File: config.mk
export PLATFORM = ihp-sg13g2
export DESIGN_NAME = x_serial_tx
export DESIGN_NICKNAME = d
export VERILOG_FILES = /design/src/rtl/x_serial_tx.sv
export SDC_FILE = /design/constraint.sdc
export NUM_CORES = 1
export LEC_CHECK = 0
export BUFFER_PORTS_ARGS = -buffer_cell sg13g2_buf_4
export CAP_MARGIN = 20
export CORE_UTILIZATION = 55
export CTS_BUF_LIST = sg13g2_buf_16
export DETAILED_ROUTE_END_ITERATION = 8
export PLACE_DENSITY = 0.88
export SLEW_MARGIN = 10
export SYNTH_ARGS = -nofsm -noshare
export SYNTH_HDL_FRONTEND = slang
export SYNTH_SLANG_ARGS = --single-unit
File: constraint.sdc
create_clock -name clk -period 3.7 [get_ports clk]
set_input_delay 0.555 -clock clk [delete_from_list [all_inputs] [get_ports clk]]
set_output_delay 0.555 -clock clk [all_outputs]
set_load 0.02 [all_outputs]
File: src/rtl/x_serial_tx.sv
// Framed serial transmitter for a 16-bit word: start bit, 16 data bits LSB
// first, even parity bit, stop bit, each held for CLKS_PER_BIT clocks.
module x_serial_tx #(
  parameter int unsigned CLKS_PER_BIT = 4
) (
  input  logic        clk,
  input  logic        rst,
  input  logic [15:0] in,
  input  logic        start,
  output logic        tx,
  output logic        busy,
  output logic        done
);

  typedef enum logic [2:0] {
    IDLE   = 3'd0,
    START  = 3'd1,
    DATA   = 3'd2,
    PARITY = 3'd3,
    STOP   = 3'd4
  } state_t;

  localparam logic [7:0] DIV_LAST = 8'(CLKS_PER_BIT - 1);

  function automatic logic even_parity(input logic [15:0] word);
    return ^word;
  endfunction

  state_t      state_r;
  logic [15:0] shift_r;
  logic [7:0]  div_r;
  logic [3:0]  bit_r;
  logic        parity_r;
  logic        bit_end_s;

  assign bit_end_s = (div_r == DIV_LAST);

  // Frame sequencer; tx is loaded one bit ahead so it changes exactly on the bit boundary.
  always_ff @(posedge clk or negedge rst) begin
    if (!rst) begin
      state_r  <= IDLE;
      shift_r  <= 16'd0;
      div_r    <= 8'd0;
      bit_r    <= 4'd0;
      parity_r <= 1'b0;
      tx       <= 1'b1;
      busy     <= 1'b0;
      done     <= 1'b0;
    end else begin
      done <= 1'b0;
      case (state_r)
        IDLE: begin
          tx   <= 1'b1;
          busy <= 1'b0;
          if (start) begin
            shift_r  <= in;
            parity_r <= even_parity(in);
            div_r    <= 8'd0;
            bit_r    <= 4'd0;
            tx       <= 1'b0;
            busy     <= 1'b1;
            state_r  <= START;
          end
        end
        START: begin
          if (bit_end_s) begin
            div_r   <= 8'd0;
            tx      <= shift_r[0];
            state_r <= DATA;
          end else begin
            div_r <= div_r + 8'd1;
          end
        end
        DATA: begin
          if (bit_end_s) begin
            div_r   <= 8'd0;
            shift_r <= {1'b0, shift_r[15:1]};
            bit_r   <= bit_r + 4'd1;
            if (bit_r == 4'd15) begin
              tx      <= parity_r;
              state_r <= PARITY;
            end else begin
              tx <= shift_r[1];
            end
          end else begin
            div_r <= div_r + 8'd1;
          end
        end
        PARITY: begin
          if (bit_end_s) begin
            div_r   <= 8'd0;
            tx      <= 1'b1;
            state_r <= STOP;
          end else begin
            div_r <= div_r + 8'd1;
          end
        end
        STOP: begin
          if (bit_end_s) begin
            div_r   <= 8'd0;
            tx      <= 1'b1;
            busy    <= 1'b0;
            done    <= 1'b1;
            state_r <= IDLE;
          end else begin
            div_r <= div_r + 8'd1;
          end
        end
        default: begin
          tx      <= 1'b1;
          busy    <= 1'b0;
          state_r <= IDLE;
        end
      endcase
    end
  end

endmodule
# After elaboration in Yosys (flattened, before gate mapping)
# Index checks and enable logic that the tools add are counted.
dict set report classes {
  n_eq_ne 13
  mux 27
  bitwise 1
  div 0
  addsub 2
  n_mul 0
  order_cmp 0
  reduce_logical 13
  shift 0
}
# operator count
set ops {}
lappend ops {{2-to-1 mux 16 bit} 2}
lappend ops {{one-hot mux 16 bit (2 select lines)} 1}
lappend ops {{2-to-1 mux 3 bit} 6}
lappend ops {{2-to-1 mux 8 bit} 2}
lappend ops {{one-hot mux 8 bit (2 select lines)} 1}
lappend ops {{XOR reduction 16 bit} 1}
lappend ops {{one-hot mux 3 bit (5 select lines)} 1}
lappend ops {{inequality test 2 bit (second input constant)} 6}
lappend ops {{2-to-1 mux 1 bit} 9}
lappend ops {{adder 8 x 1 -> 8 bit (second input constant)} 1}
lappend ops {{equality test 8 x 2 -> 1 bit (second input constant)} 1}
lappend ops {{2-to-1 mux 4 bit} 2}
lappend ops {{one-hot mux 4 bit (2 select lines)} 1}
lappend ops {{equality test 3 x 2 -> 1 bit (second input constant)} 2}
lappend ops {{AND reduction 2 bit} 3}
lappend ops {{AND reduction 3 bit} 2}
lappend ops {{AND reduction 6 bit} 1}
lappend ops {{adder 4 x 1 -> 4 bit (second input constant)} 1}
lappend ops {{equality test 4 bit (second input constant)} 1}
lappend ops {{one-hot mux 1 bit (4 select lines)} 1}
lappend ops {{nonzero test 2 bit} 2}
lappend ops {{OR reduction 4 bit} 1}
lappend ops {{equality test 3 x 1 -> 1 bit (second input constant)} 1}
lappend ops {{equality test 3 bit (second input constant)} 1}
lappend ops {{6 further kinds} 6}
dict set report word_totals {
  n_memories 0
  latchBits 0
  rom_bits 0
  input_bits 19
  register_bits 35
  ramBits 0
}

# Depth between registers and ports, before layout
# Gate-level depths: netlist (run 1).
dict set report logic_depth {
  word_depth 4
  ltp_mapped 9
  mapped_depth_nobuf 5
}

# Worst setup path after synthesis (run 1)
# No wires, ideal clock.
dict set report synth_timing {
  path_kind {in2reg}
  start {input port start}
  end {register shift_r[10]}
  t_arrival_ns 1.203
  path_slack_ns 2.379
  stages 6
  setup_ns 0.118
  n_path_buf 2
  cell_sequence {inv_1 nor3_2 a21oi_2 buf_8 buf_16 mux2_1}
}
dict set report synth_via {
  elab_chain_len 2
}
# element line_no
set synth_rtl {}
lappend synth_rtl {{from (decl)} 9} ;# input logic start,
lappend synth_rtl {{inequality test 2 bit (no line)} --}
lappend synth_rtl {{AND reduction 3 bit (no line)} --}
lappend synth_rtl {{to (signal assigned)} 56} ;# shift_r <= in;
lappend synth_rtl {{to (signal assigned)} 77} ;# shift_r <= {1'b0, shift_r[15:1]};
lappend synth_rtl {{to (decl)} 30} ;# logic [15:0] shift_r;
# No other way between the ends.
# A chain may end at the register's enable or synchronous reset.

# Worst setup path after layout (run 1)
dict set report layout_timing {
  start {register state_r[1]}
  end {register shift_r[14]}
}
dict set report layout_via {
  elab_chain_len 3
}
# element line_no
set layout_rtl {}
lappend layout_rtl {{from (decl)} 29} ;# state_t state_r;
lappend layout_rtl {{from (signal assigned)} 41} ;# state_r <= IDLE;
lappend layout_rtl {{from (signal assigned)} 62} ;# state_r <= START;
lappend layout_rtl {{from (signal assigned)} 69} ;# state_r <= DATA;
lappend layout_rtl {{equality test 3 x 2 -> 1 bit / logical NOT 3 bit (equally long branches)} 51} ;# case (state_r)
lappend layout_rtl {{inequality test 2 bit (no line) / nonzero test 2 bit (equally long branches)} --}
lappend layout_rtl {{AND reduction 3 bit (no line)} --}
# Parallel ways exist; a longest one is shown, timed or not.

==> results of run 1 <==
## metal layers
layer   global-route usage [%]  share of wire, %
Metal2                    14.6                54
Metal3                    8.61                43
Metal4                       0               2.6
Metal5                       0                 0
## cells by family after synthesis
| group | Yosys count |
|---|---|
| AO/OA/AOI/OAI | 29 |
| XOR/XNOR | 21 |
| buffers and inverters | 16 |
| flip-flops | 35 |
| multiplexers | 31 |
| AND/OR/NAND/NOR | 58 |
## worst max path at each step
stage / from / to / slack [ns] / depth (start not counted)
6_report: state_r[1]$_DFFE_PN0P_ / shift_r[14]$_DFFE_PN0P_ / 2.01 / 7
4_1_cts: state_r[1]$_DFFE_PN0P_ / shift_r[14]$_DFFE_PN0P_ / 2.00 / 7
3_3_place_gp: start / shift_r[7]$_DFFE_PN0P_ / 2.02 / 7
3_5_place_dp: start / shift_r[7]$_DFFE_PN0P_ / 1.99 / 7
2_1_floorplan: start / shift_r[10]$_DFFE_PN0P_ / 2.38 / 6
5_1_grt: state_r[1]$_DFFE_PN0P_ / shift_r[14]$_DFFE_PN0P_ / 1.87 / 7
## power by group
| part | switching (mW) | total, mW | internal [mW] |
|---|---|---|---|
| combinational | 0.0220 | 0.0534 | 0.0314 |
| sequential | 0.00411 | 0.513 | 0.509 |
| clock | 0.128 | 0.484 | 0.356 |
| total | 0.154 | 1.05 | 0.897 |
## through the flow
stage | util (%) | power [mW]
after floorplan | - | 0.546
after CTS | 70.7 | 1.06
after detailed placement | 63.5 | 0.570
final | 70.7 | 1.05
after global placement | 63.5 | 0.568
after global routing | 70.7 | 1.08
## cell usage after synthesis
cell type / number
or3_1: 1
a221oi_1: 3
or2_1: 2
or2_2: 1
nand2_1: 14
nor4_2: 1
nor3_1: 2
nand2_2: 1
xor2_1: 7
mux2_1: 23
nor4_1: 1
dfrbpq_1: 35
buf_8: 1
and3_1: 1
nor3_2: 1
buf_1: 1
nand4_1: 2
nor2_1: 13
nor2b_1: 5
buf_16: 1
buf_4: 2
mux2_2: 8
a21o_1: 1
xnor2_1: 14
a22oi_1: 2
a21oi_1: 12
a21oi_2: 1
inv_1: 9
nand2b_1: 4
and2_1: 3
buf_2: 2
nand3_1: 6
o21ai_1: 10
## registers in the layout, summed over array words and instances, names as in the netlist
name,cells
busy,1
done,1
tx,1
div_r,8
state_r,3
bit_r,4
parity_r,1
shift_r,16
## final cells by class
cell class                 count  area [µm²]
inverter                       9        49.0
timing repair buffer          34         399
clock buffer                   9         408
fill                         253        1770
multi-input combinational    139        1690
clock inverter                 5        27.2
sequential                    35        1710
## worst min-delay path: stages (launching register included)
cell,delay (ns)
dfrbpq_1,0.17
nand3_1,0.04
nand2b_1,0.05
==> flow_metrics.py, run 1 <==
metrics = {
    "drt": {
        "metal4_length_um": 138,
        "num_vias": 1409,
        "metal2_length_um": 2820,
        "drtAntennaViolNets": 0,
        "first_iter_violations": 60,
        "routedWlPerCell_um": 22.6,
        "drtPass1Iterations": 4,
        "wl_metal3_um": 2270,
        "drt-total-wl_um": 5220,
        "route.detailed.drc": 0,
        "viasPerCell": 6.10,
    },
    "sta": {
        "finalCritPeriodShare_pct": 45.7,
        "max_freq_mhz": 592,
        "tns_ns": 0,
        "hold_ws_ns": 0.296,
        "worst_pin_slew_ns": 0.371,
        "slew_violations": 0,
        "fanout_violations": 0,
        "maxSlewHeadroom_pct": 85.2,
        "fin_skew_ns": 0.00213,
        "hold_viol_final": 0,
        "setup_violations": 0,
        "rsz0062_at_grt": "no",
        "finalWorstSetupSlack_ns": 2.01,
        "layout_min_cycle_time_ns": 1.69,
    },
    "yosys": {
        "synth.avg_cell_area_um2": 18.8,
        "synth_compound_area_share_pct": 8.17,
        "ys_top_cells_by_area": "dfrbpq_1, mux2_1, xnor2_1",
        "synthCells": 190,
        "ys_types": 33,
        "synth-simple-area-share_pct": 14.4,
        "ys_seq_area_share_pct": 48.0,
        "syn_area_mm2": 0.00357,
        "synth_area_leader_cell": "dfrbpq_1",
        "ys_seq_elements": 35,
        "synthXorXnorAreaFrac_pct": 8.53,
        "synth_fp_nets": 209,
        "synth_mux_area_share_pct": 16.1,
        "synth_comb_area_leader": "multiplexers",
        "synth_warnings": 1,
        "synth_top_area_share_pct": 48.0,
    },
    "critical_path": {
        "rrSetupSlack_ns": 2.01,
        "critPathKind": "reg2reg",
        "start_kind": "flop",
        "worstPathArrival_ns": 1.73,
        "critPathTopFamily": "buffers and inverters",
        "crit_path_top_delay_cell": "dfrbpq_1",
        "required_ns": 3.74,
        "worstPathMaxFanout": 8,
        "r2r-end": "shift_r[14]$_DFFE_PN0P_",
        "ff2ff_path_depth": 7,
        "critPathBufInv": 3,
        "crit_path_end_kind": "flop",
        "crit_chain": "nor2b_1, nor2b_1, buf_1, buf_1, buf_1, mux2_1, mux2_1",
        "worstReg2RegStart": "state_r[1]$_DFFE_PN0P_",
        "cpMostUsedCell": "buf_1",
        "max_stage_delay_ns": 0.25,
    },
    "clocking": {
        "clkSlewWorstSetupHoldPaths_ns": 0.02,
        "clk_latency_ns": 0.16,
        "cts_max_level": 3,
        "cts-resized-gates": 0,
        "cts.path.max_buffers": 2,
        "clockRootBuffer": "buf_16",
        "postCtsHoldBufs": 0,
        "cts_tree": "done",
        "postCtsSetupBuffers": 0,
        "cts_made_buffers": 9,
        "cts_num_sinks": 35,
    },
    "power_and_ir_drop": {
        "power_leakage_nw": 149,
        "p_per_area_mw_per_mm2": 245,
        "ir_drop_mv": 1.19,
    },
    "hold_path": {
        "hold_class": "reg2reg",
        "min_from": "tx$_DFFE_PN1P_",
        "holdPathStages": 2,
        "whs_endpoint": "tx$_DFFE_PN1P_",
    },
    "place": {
        "placed_area_mm2": 0.00385,
        "dpl_worst_slack_ns": 1.99,
        "gp_congestion": 0.496,
        "port_buffers": 21,
        "dp.cells": 217,
        "dpl.hpwl_um": 4080,
    },
    "global_route": {
        "track_usage_pct": 5.62,
        "grt_pass1_wl_um": 8400,
        "antenna_found_initial": 0,
        "overflow": 0,
        "grt_max_degree": 9,
        "grt_pass1_vias": 1384,
    },
    "cells_and_area": {
        "final_common_cell": "dfrbpq_1",
        "nets": 247,
        "drive_above_1_share_pct": 18.6,
        "final_cell_mix": "dfrbpq_1, mux2_1, buf_4",
        "n_antenna_cell": 0,
        "area_growth_syn_to_layout_pct": 19.9,
        "fin_area_mm2": 0.00429,
        "fin_cells": 231,
    },
    "floorplanning": {
        "coreArea_mm2": 0.00606,
        "die-width_um": 116,
        "die-area_mm2": 0.0134,
        "io_pins": 22,
        "fp-row-count": 20,
        "initial_core_util_pct": 59.0,
        "taps": 0,
        "die_h_um": 116,
    },
    "outcome": {
        "status": "complete, no violations",
    },
    "run": {
        "maxCapViolCount": 0,
    },
}
Note: power is estimated with default switching activity, not from simulation.
==> run 2: changes to the inputs <==
- ABC_AREA: unset -> 1
- clock period: 3.7 -> 1.6 ns (I/O delays scaled with it)
==> run 2 against run 1 <==
Non-clock buffer count stayed put. Clock power is 130% higher. Synthesized area is 1.4% higher. Count of clock-buffer cells in the layout stayed put. Largest power group unchanged. Highest routed layer unchanged.
==> flow_metrics.py, run 2 <==
metrics = {
    "outcome": {
        "status": "complete, no violations",
    },
    "sta": {
        "max_freq_mhz": 770,
        "layout_min_cycle_time_ns": 1.30,
        "maxSlewHeadroom_pct": 91.2,
        "slew_violations": 0,
        "setup_violations": 0,
        "fin_skew_ns": 0.00176,
        "finalCritPeriodShare_pct": 81.2,
        "rsz0062_at_grt": "no",
        "fanout_violations": 0,
        "worst_pin_slew_ns": 0.220,
        "hold_viol_final": 0,
        "tns_ns": 0,
    },
    "yosys": {
        "synth_top_area_share_pct": 47.3,
        "ys.flop_type": "dfrbpq_1",
        "syn_area_mm2": 0.00362,
        "synthTopCellsByCount": "nand2_1, o21ai_1, dfrbpq_1",
        "synth.avg_cell_area_um2": 14.4,
        "synth_area_leader_cell": "dfrbpq_1",
        "synth_fp_nets": 270,
        "ys_seq_area_share_pct": 47.3,
        "synth_warnings": 1,
        "ys_seq_elements": 35,
        "post-synth-top-count-cell": "nand2_1",
        "ys_top_cells_by_area": "dfrbpq_1, nand2_1, o21ai_1",
        "ys_types": 23,
        "synthCells": 251,
    },
    "drt": {
        "metal2_length_um": 3050,
        "drtAntennaViolNets": 0,
        "wl_metal3_um": 2430,
        "metal4_length_um": 163,
        "viasPerCell": 5.66,
        "route.detailed.drc": 0,
        "num_vias": 1658,
        "first_iter_violations": 77,
        "routedWlPerCell_um": 19.3,
        "drtPass1Iterations": 4,
        "drt-total-wl_um": 5650,
    },
    "critical_path": {
        "cp.depth": 9,
        "ff2ff_path_depth": 9,
        "max_stage_delay_ns": 0.20,
        "worstPathArrival_ns": 1.33,
        "critPathBufInv": 3,
        "cp-startpoint": "state_r[2]$_DFFE_PN0P_",
        "r2r-end": "shift_r[1]$_DFFE_PN0P_",
        "crit_chain": "nor2_2, nand2_2, nor2_2, inv_4, nand2_2, buf_2, buf_1, nand2_1, o21ai_1",
        "worstReg2RegStart": "state_r[2]$_DFFE_PN0P_",
        "required_ns": 1.63,
        "crit_path_top_delay_cell": "dfrbpq_1",
        "rrSetupSlack_ns": 0.30,
        "critPathTopFamily": "simple AND/OR/NAND/NOR gates",
        "crit_path_end_kind": "flop",
        "start_kind": "flop",
        "critPathKind": "reg2reg",
        "worstPathMaxFanout": 8,
    },
    "cells_and_area": {
        "final_common_cell": "nand2_1",
        "top_register": "shift_r",
        "n_antenna_cell": 0,
        "area_growth_syn_to_layout_pct": 20.6,
        "fillers": 307,
        "nets": 309,
        "multi_input_area_mm2": 0.00161,
        "final_cell_mix": "nand2_1, inv_1, o21ai_1, dfrbpq_1, buf_4",
        "largest_register_ffs": 16,
        "drive_above_1_share_pct": 17.4,
        "seq_area_mm2": 0.00171,
        "top_regs": "shift_r x16, div_r x8, bit_r x4",
        "fin_area_mm2": 0.00437,
    },
    "hold_path": {
        "holdPathStages": 3,
        "min_from": "in[15]",
        "whs_endpoint": "shift_r[15]$_DFFE_PN0P_",
        "hold_class": "in2reg",
    },
    "power_and_ir_drop": {
        "power_leakage_nw": 159,
        "ir_drop_mv": 4.83,
        "p_per_area_mw_per_mm2": 909,
        "clockPowerShare_pct": 28.1,
        "sw_frac_of_total_pct": 27.1,
        "p_int_mw": 2.90,
        "p_comb_share_pct": 26.8,
        "p_seq_share_pct": 45.1,
        "p_switching_mw": 1.07,
        "power_mw": 3.97,
    },
    "clocking": {
        "clockRootBuffer": "buf_16",
        "cts-resized-gates": 0,
        "cts_made_buffers": 9,
        "postCtsHoldBufs": 0,
        "cts_tree": "done",
        "postCtsSetupBuffers": 0,
        "clkSlewWorstSetupHoldPaths_ns": 0.02,
        "cts_num_sinks": 35,
        "cts_max_level": 3,
        "clk_latency_ns": 0.16,
        "cts.path.max_buffers": 2,
    },
    "floorplanning": {
        "taps": 0,
        "initial_core_util_pct": 56.6,
        "die_h_um": 116,
        "coreArea_mm2": 0.00640,
        "fp-row-count": 21,
        "die-width_um": 116,
        "die-area_mm2": 0.0135,
        "io_pins": 22,
    },
    "global_route": {
        "grt_max_degree": 9,
        "grt_pass1_wl_um": 9770,
        "track_usage_pct": 6.32,
        "antenna_found_initial": 0,
        "overflow": 0,
        "grt_pass1_vias": 1684,
    },
    "run": {
        "maxCapViolCount": 0,
    },
    "place": {
        "port_buffers": 21,
        "placed_area_mm2": 0.00393,
        "dpl.hpwl_um": 4410,
        "gp_congestion": 0.482,
    },
}
## run 2: changes by cell type after synthesis, moves of 6 or more
cell,before,now
nand2_1,14,50
o21ai_1,10,38
inv_1,9,34
mux2_1,23,0
nand2_2,1,10
mux2_2,8,0
nor3_1,2,9
nor2_1,13,19
## run 2: routing by layer
metal / vias up / share of wire (%) / track usage, %
Metal3: 31 / 43 / 9.47
Metal2: 715 / 54 / 16.5
Metal1: 912 / - / -
Metal5: - / 0 / 0
Metal4: 0 / 2.9 / 0.246
## run 2: layout make-up
type	count	share of cell area, %
flip-flops and latches	35	39.2
multi-input cells	174	36.9
clock buffers	9	9.34
repair buffers	34	9.22
inverters	36	4.65
clock inverters	5	0.623
## run 2: stage by stage
step	utilization (%)	hold WS (ns)	cells	setup WS (ns)
2_1_floorplan	-	0.266	251	0.639
3_3_place_gp	61.5	0.278	279	0.390
3_5_place_dp	61.5	0.278	279	0.320
4_1_cts	68.3	0.262	293	0.291
5_1_grt	68.3	0.264	293	0.165
6_report	68.3	0.268	293	0.301
## run 2: worst reg2reg max path: cells and delay by family, from the launching register on
kind | cells | stage delay (ns)
AO/OA/AOI/OAI | 1 | 0.04
buffers and inverters | 3 | 0.34
flip-flops | 1 | 0.20
AND/OR/NAND/NOR | 5 | 0.58
## run 2: kinds of logic (layout without fill, tap and decap cells)
| group | count (synthesis) | after routing | share of synthesized area [%] |
|---|---|---|---|
| AO/OA/AOI/OAI | 52 | 52 | 13.5 |
| XOR/XNOR | 19 | 19 | 7.61 |
| buffers and inverters | 42 | 84 | 8.16 |
| flip-flops | 35 | 35 | 47.3 |
| AND/OR/NAND/NOR | 103 | 103 | 23.4 |
## run 2: worst max path at each step
stage | end | slack [ns]
finish | shift_r[1]$_DFFE_PN0P_ | 0.30
global route | shift_r[1]$_DFFE_PN0P_ | 0.16
CTS | shift_r[1]$_DFFE_PN0P_ | 0.29
detailed placement | shift_r[1]$_DFFE_PN0P_ | 0.32
global placement | shift_r[3]$_DFFE_PN0P_ | 0.39
floorplan | shift_r[1]$_DFFE_PN0P_ | 0.64
## run 2: power groups by stage
stage / sequential (mW) / clock [mW] / combinational, mW
2_1_floorplan: 1.78 / 0 / 0.828
3_3_place_gp: 1.79 / 0 / 1.01
3_5_place_dp: 1.80 / 0 / 1.05
4_1_cts: 1.79 / 1.13 / 1.06
5_1_grt: 1.81 / 1.17 / 1.22
6_report: 1.79 / 1.12 / 1.06
==> run 3: changes to the inputs <==
- ABC_AREA: 1 -> 0
- CORE_UTILIZATION: 55 -> 53
- PLACE_DENSITY: 0.88 -> 0.89
- clock period: 1.6 -> 1.05 ns (I/O delays scaled with it)
==> run 3 against run 2 <==
The flow now finishes with violations (negative setup slack). First-iteration DRC count is 78% higher. Count of clock-buffer cells in the layout stayed put. Sequential cell count unchanged. Sequential share of layout area is 4.1 points lower. Clock power is 58% higher. Maximum frequency increased by 1.6%. Cell area rose by 12%. Die area increased by 1.7%.
==> flow_metrics.py, run 3 (synthesis results as in run 1) <==
metrics = {
    "outcome": {
        "status": "finished, violations left",
        "violations": "negative setup slack",
    },
    "power_and_ir_drop": {
        "clockPowerShare_pct": 46.8,
        "p_per_area_mw_per_mm2": 771,
        "ir_drop_mv": 4.46,
        "power_leakage_nw": 147,
        "sw_frac_of_total_pct": 16.1,
        "p_seq_share_pct": 48.0,
        "p_switching_uw": 608,
        "p_comb_share_pct": 5.2,
        "p_int_mw": 3.17,
        "power_mw": 3.78,
    },
    "critical_path": {
        "crit_path_top_delay_cell": "nor4_2",
        "crit_chain": "or3_1, nor4_2, buf_4, nand3_1, xor2_1, nor2_1",
        "critPathBufInv": 1,
        "worstPathArrival_ns": 1.29,
        "start_kind": "flop",
        "crit_path_end_kind": "flop",
        "rrSetupSlack_ns": -0.23,
        "ff2ff_path_depth": 6,
        "r2r-end": "bit_r[1]$_DFFE_PN0P_",
        "worstReg2RegStart": "div_r[4]$_DFFE_PN0P_",
        "required_ns": 1.06,
        "critPathKind": "reg2reg",
        "max_stage_delay_ns": 0.19,
        "worstPathMaxFanout": 7,
        "cp-startpoint": "div_r[4]$_DFFE_PN0P_",
        "critPathTopFamily": "simple AND/OR/NAND/NOR gates",
    },
    "cells_and_area": {
        "fin_area_mm2": 0.00490,
        "n_antenna_cell": 0,
        "nets": 291,
        "final_cell_mix": "buf_1, dfrbpq_1, mux2_1, buf_4, inv_1",
        "area_growth_syn_to_layout_pct": 37.1,
        "final_common_cell": "buf_1",
        "drive_above_1_share_pct": 26.4,
        "top_regs": "shift_r x16, div_r x8, bit_r x4",
        "top_register": "shift_r",
        "largest_register_ffs": 16,
    },
    "sta": {
        "maxSlewHeadroom_pct": 89.7,
        "finalWorstSetupSlack_ns": -0.228,
        "setup_violations": 26,
        "fin_skew_ns": 0.00307,
        "rsz0062_at_grt": "yes",
        "layout_min_cycle_time_ns": 1.28,
        "max_freq_mhz": 782,
        "hold_viol_final": 0,
        "tns_ns": -3.02,
        "worst_pin_slew_ns": 0.259,
        "fanout_violations": 0,
        "slew_violations": 0,
        "finalCritPeriodShare_pct": 122,
    },
    "floorplanning": {
        "die-width_um": 117,
        "die_h_um": 117,
        "io_pins": 22,
        "initial_core_util_pct": 55.2,
        "fp-row-count": 21,
        "coreArea_mm2": 0.00648,
        "die-area_mm2": 0.0137,
        "taps": 0,
    },
    "drt": {
        "viasPerCell": 6.40,
        "route.detailed.drc": 0,
        "routedWlPerCell_um": 27.4,
        "drtPass1Iterations": 4,
        "first_iter_violations": 137,
        "num_vias": 1773,
        "drtAntennaViolNets": 0,
        "drt-total-wl_um": 7580,
    },
    "place": {
        "gp_congestion": 0.495,
        "dpl.hpwl_um": 4710,
        "placed_area_mm2": 0.00410,
        "port_buffers": 21,
        "dpl_worst_slack_ns": -0.113,
    },
    "clocking": {
        "clkSlewWorstSetupHoldPaths_ns": 0.02,
        "cts_tree": "done",
        "clockRootBuffer": "buf_16",
        "cts_num_sinks": 35,
        "cts_made_buffers": 9,
        "cts_max_level": 3,
        "cts.path.max_buffers": 2,
        "clk_latency_ns": 0.16,
    },
    "global_route": {
        "overflow": 0,
        "grt_pass1_wl_um": 10800,
        "antenna_found_initial": 0,
        "grt_pass1_vias": 1669,
        "grt_max_degree": 9,
        "track_usage_pct": 7.23,
    },
    "hold_path": {
        "hold_class": "in2async",
    },
    "run": {
        "maxCapViolCount": 0,
    },
}
==> run 3: layer usage <==
layer / wire (µm) / GRT usage, % / part of all wire, % / vias to the layer above
Metal1: - / - / - / 851
Metal2: 3930 / 19.6 / 52 / 795
Metal3: 2870 / 9.79 / 38 / 127
Metal4: 784 / 0.938 / 10 / 0
Metal5: 0 / 0 / 0 / -
==> run 3: layout make-up <==
| class | instances | area [µm²] |
|---|---|---|
| Sequential cell | 35 | 1720 |
| Multi-Input combinational cell | 139 | 1720 |
| Clock buffer | 9 | 408 |
| Inverter | 9 | 49.0 |
| Clock inverter | 7 | 38.1 |
| Fill cell | 254 | 1580 |
| Timing Repair Buffer | 78 | 967 |
==> run 3: worst max path at each step <==
| stage | end | slack (ns) | cells after the start |
|---|---|---|---|
| floorplan | shift_r[10]$_DFFE_PN0P_ | -0.10 | 6 |
| global placement | shift_r[3]$_DFFE_PN0P_ | -0.05 | 5 |
| detailed placement | shift_r[4]$_DFFE_PN0P_ | -0.11 | 5 |
| CTS | bit_r[1]$_DFFE_PN0P_ | -0.06 | 6 |
| global route | bit_r[1]$_DFFE_PN0P_ | -0.28 | 6 |
| finish | bit_r[1]$_DFFE_PN0P_ | -0.23 | 6 |
==> run 3: power by group through the flow <==
| stage | sequential (mW) | combinational [mW] | clock (mW) |
|---|---|---|---|
| 5_1_grt | 1.82 | 0.212 | 1.84 |
| 3_3_place_gp | 1.82 | 0.183 | 0 |
| 3_5_place_dp | 1.82 | 0.191 | 0 |
| 6_report | 1.81 | 0.196 | 1.77 |
| 2_1_floorplan | 1.82 | 0.108 | 0 |
| 4_1_cts | 1.81 | 0.192 | 1.76 |
==> run 3: stage by stage <==
| stage | util (%) | hold slack (ns) | instances |
|---|---|---|---|
| 2_1_floorplan | - | 0.255 | 190 |
| 3_3_place_gp | 63.3 | 0.290 | 246 |
| 3_5_place_dp | 63.3 | 0.297 | 246 |
| 4_1_cts | 72.7 | 0.198 | 269 |
| 5_1_grt | 75.6 | 0.193 | 277 |
| 6_report | 75.6 | 0.201 | 277 |
==> run 3: timing repair <==
action	in CTS	in global routing
pin swaps	5	14
gates resized for setup	16	17
cloned	0	0
setup buffers	7	9
hold buffers	0	0
setup endpoints to repair	27	30
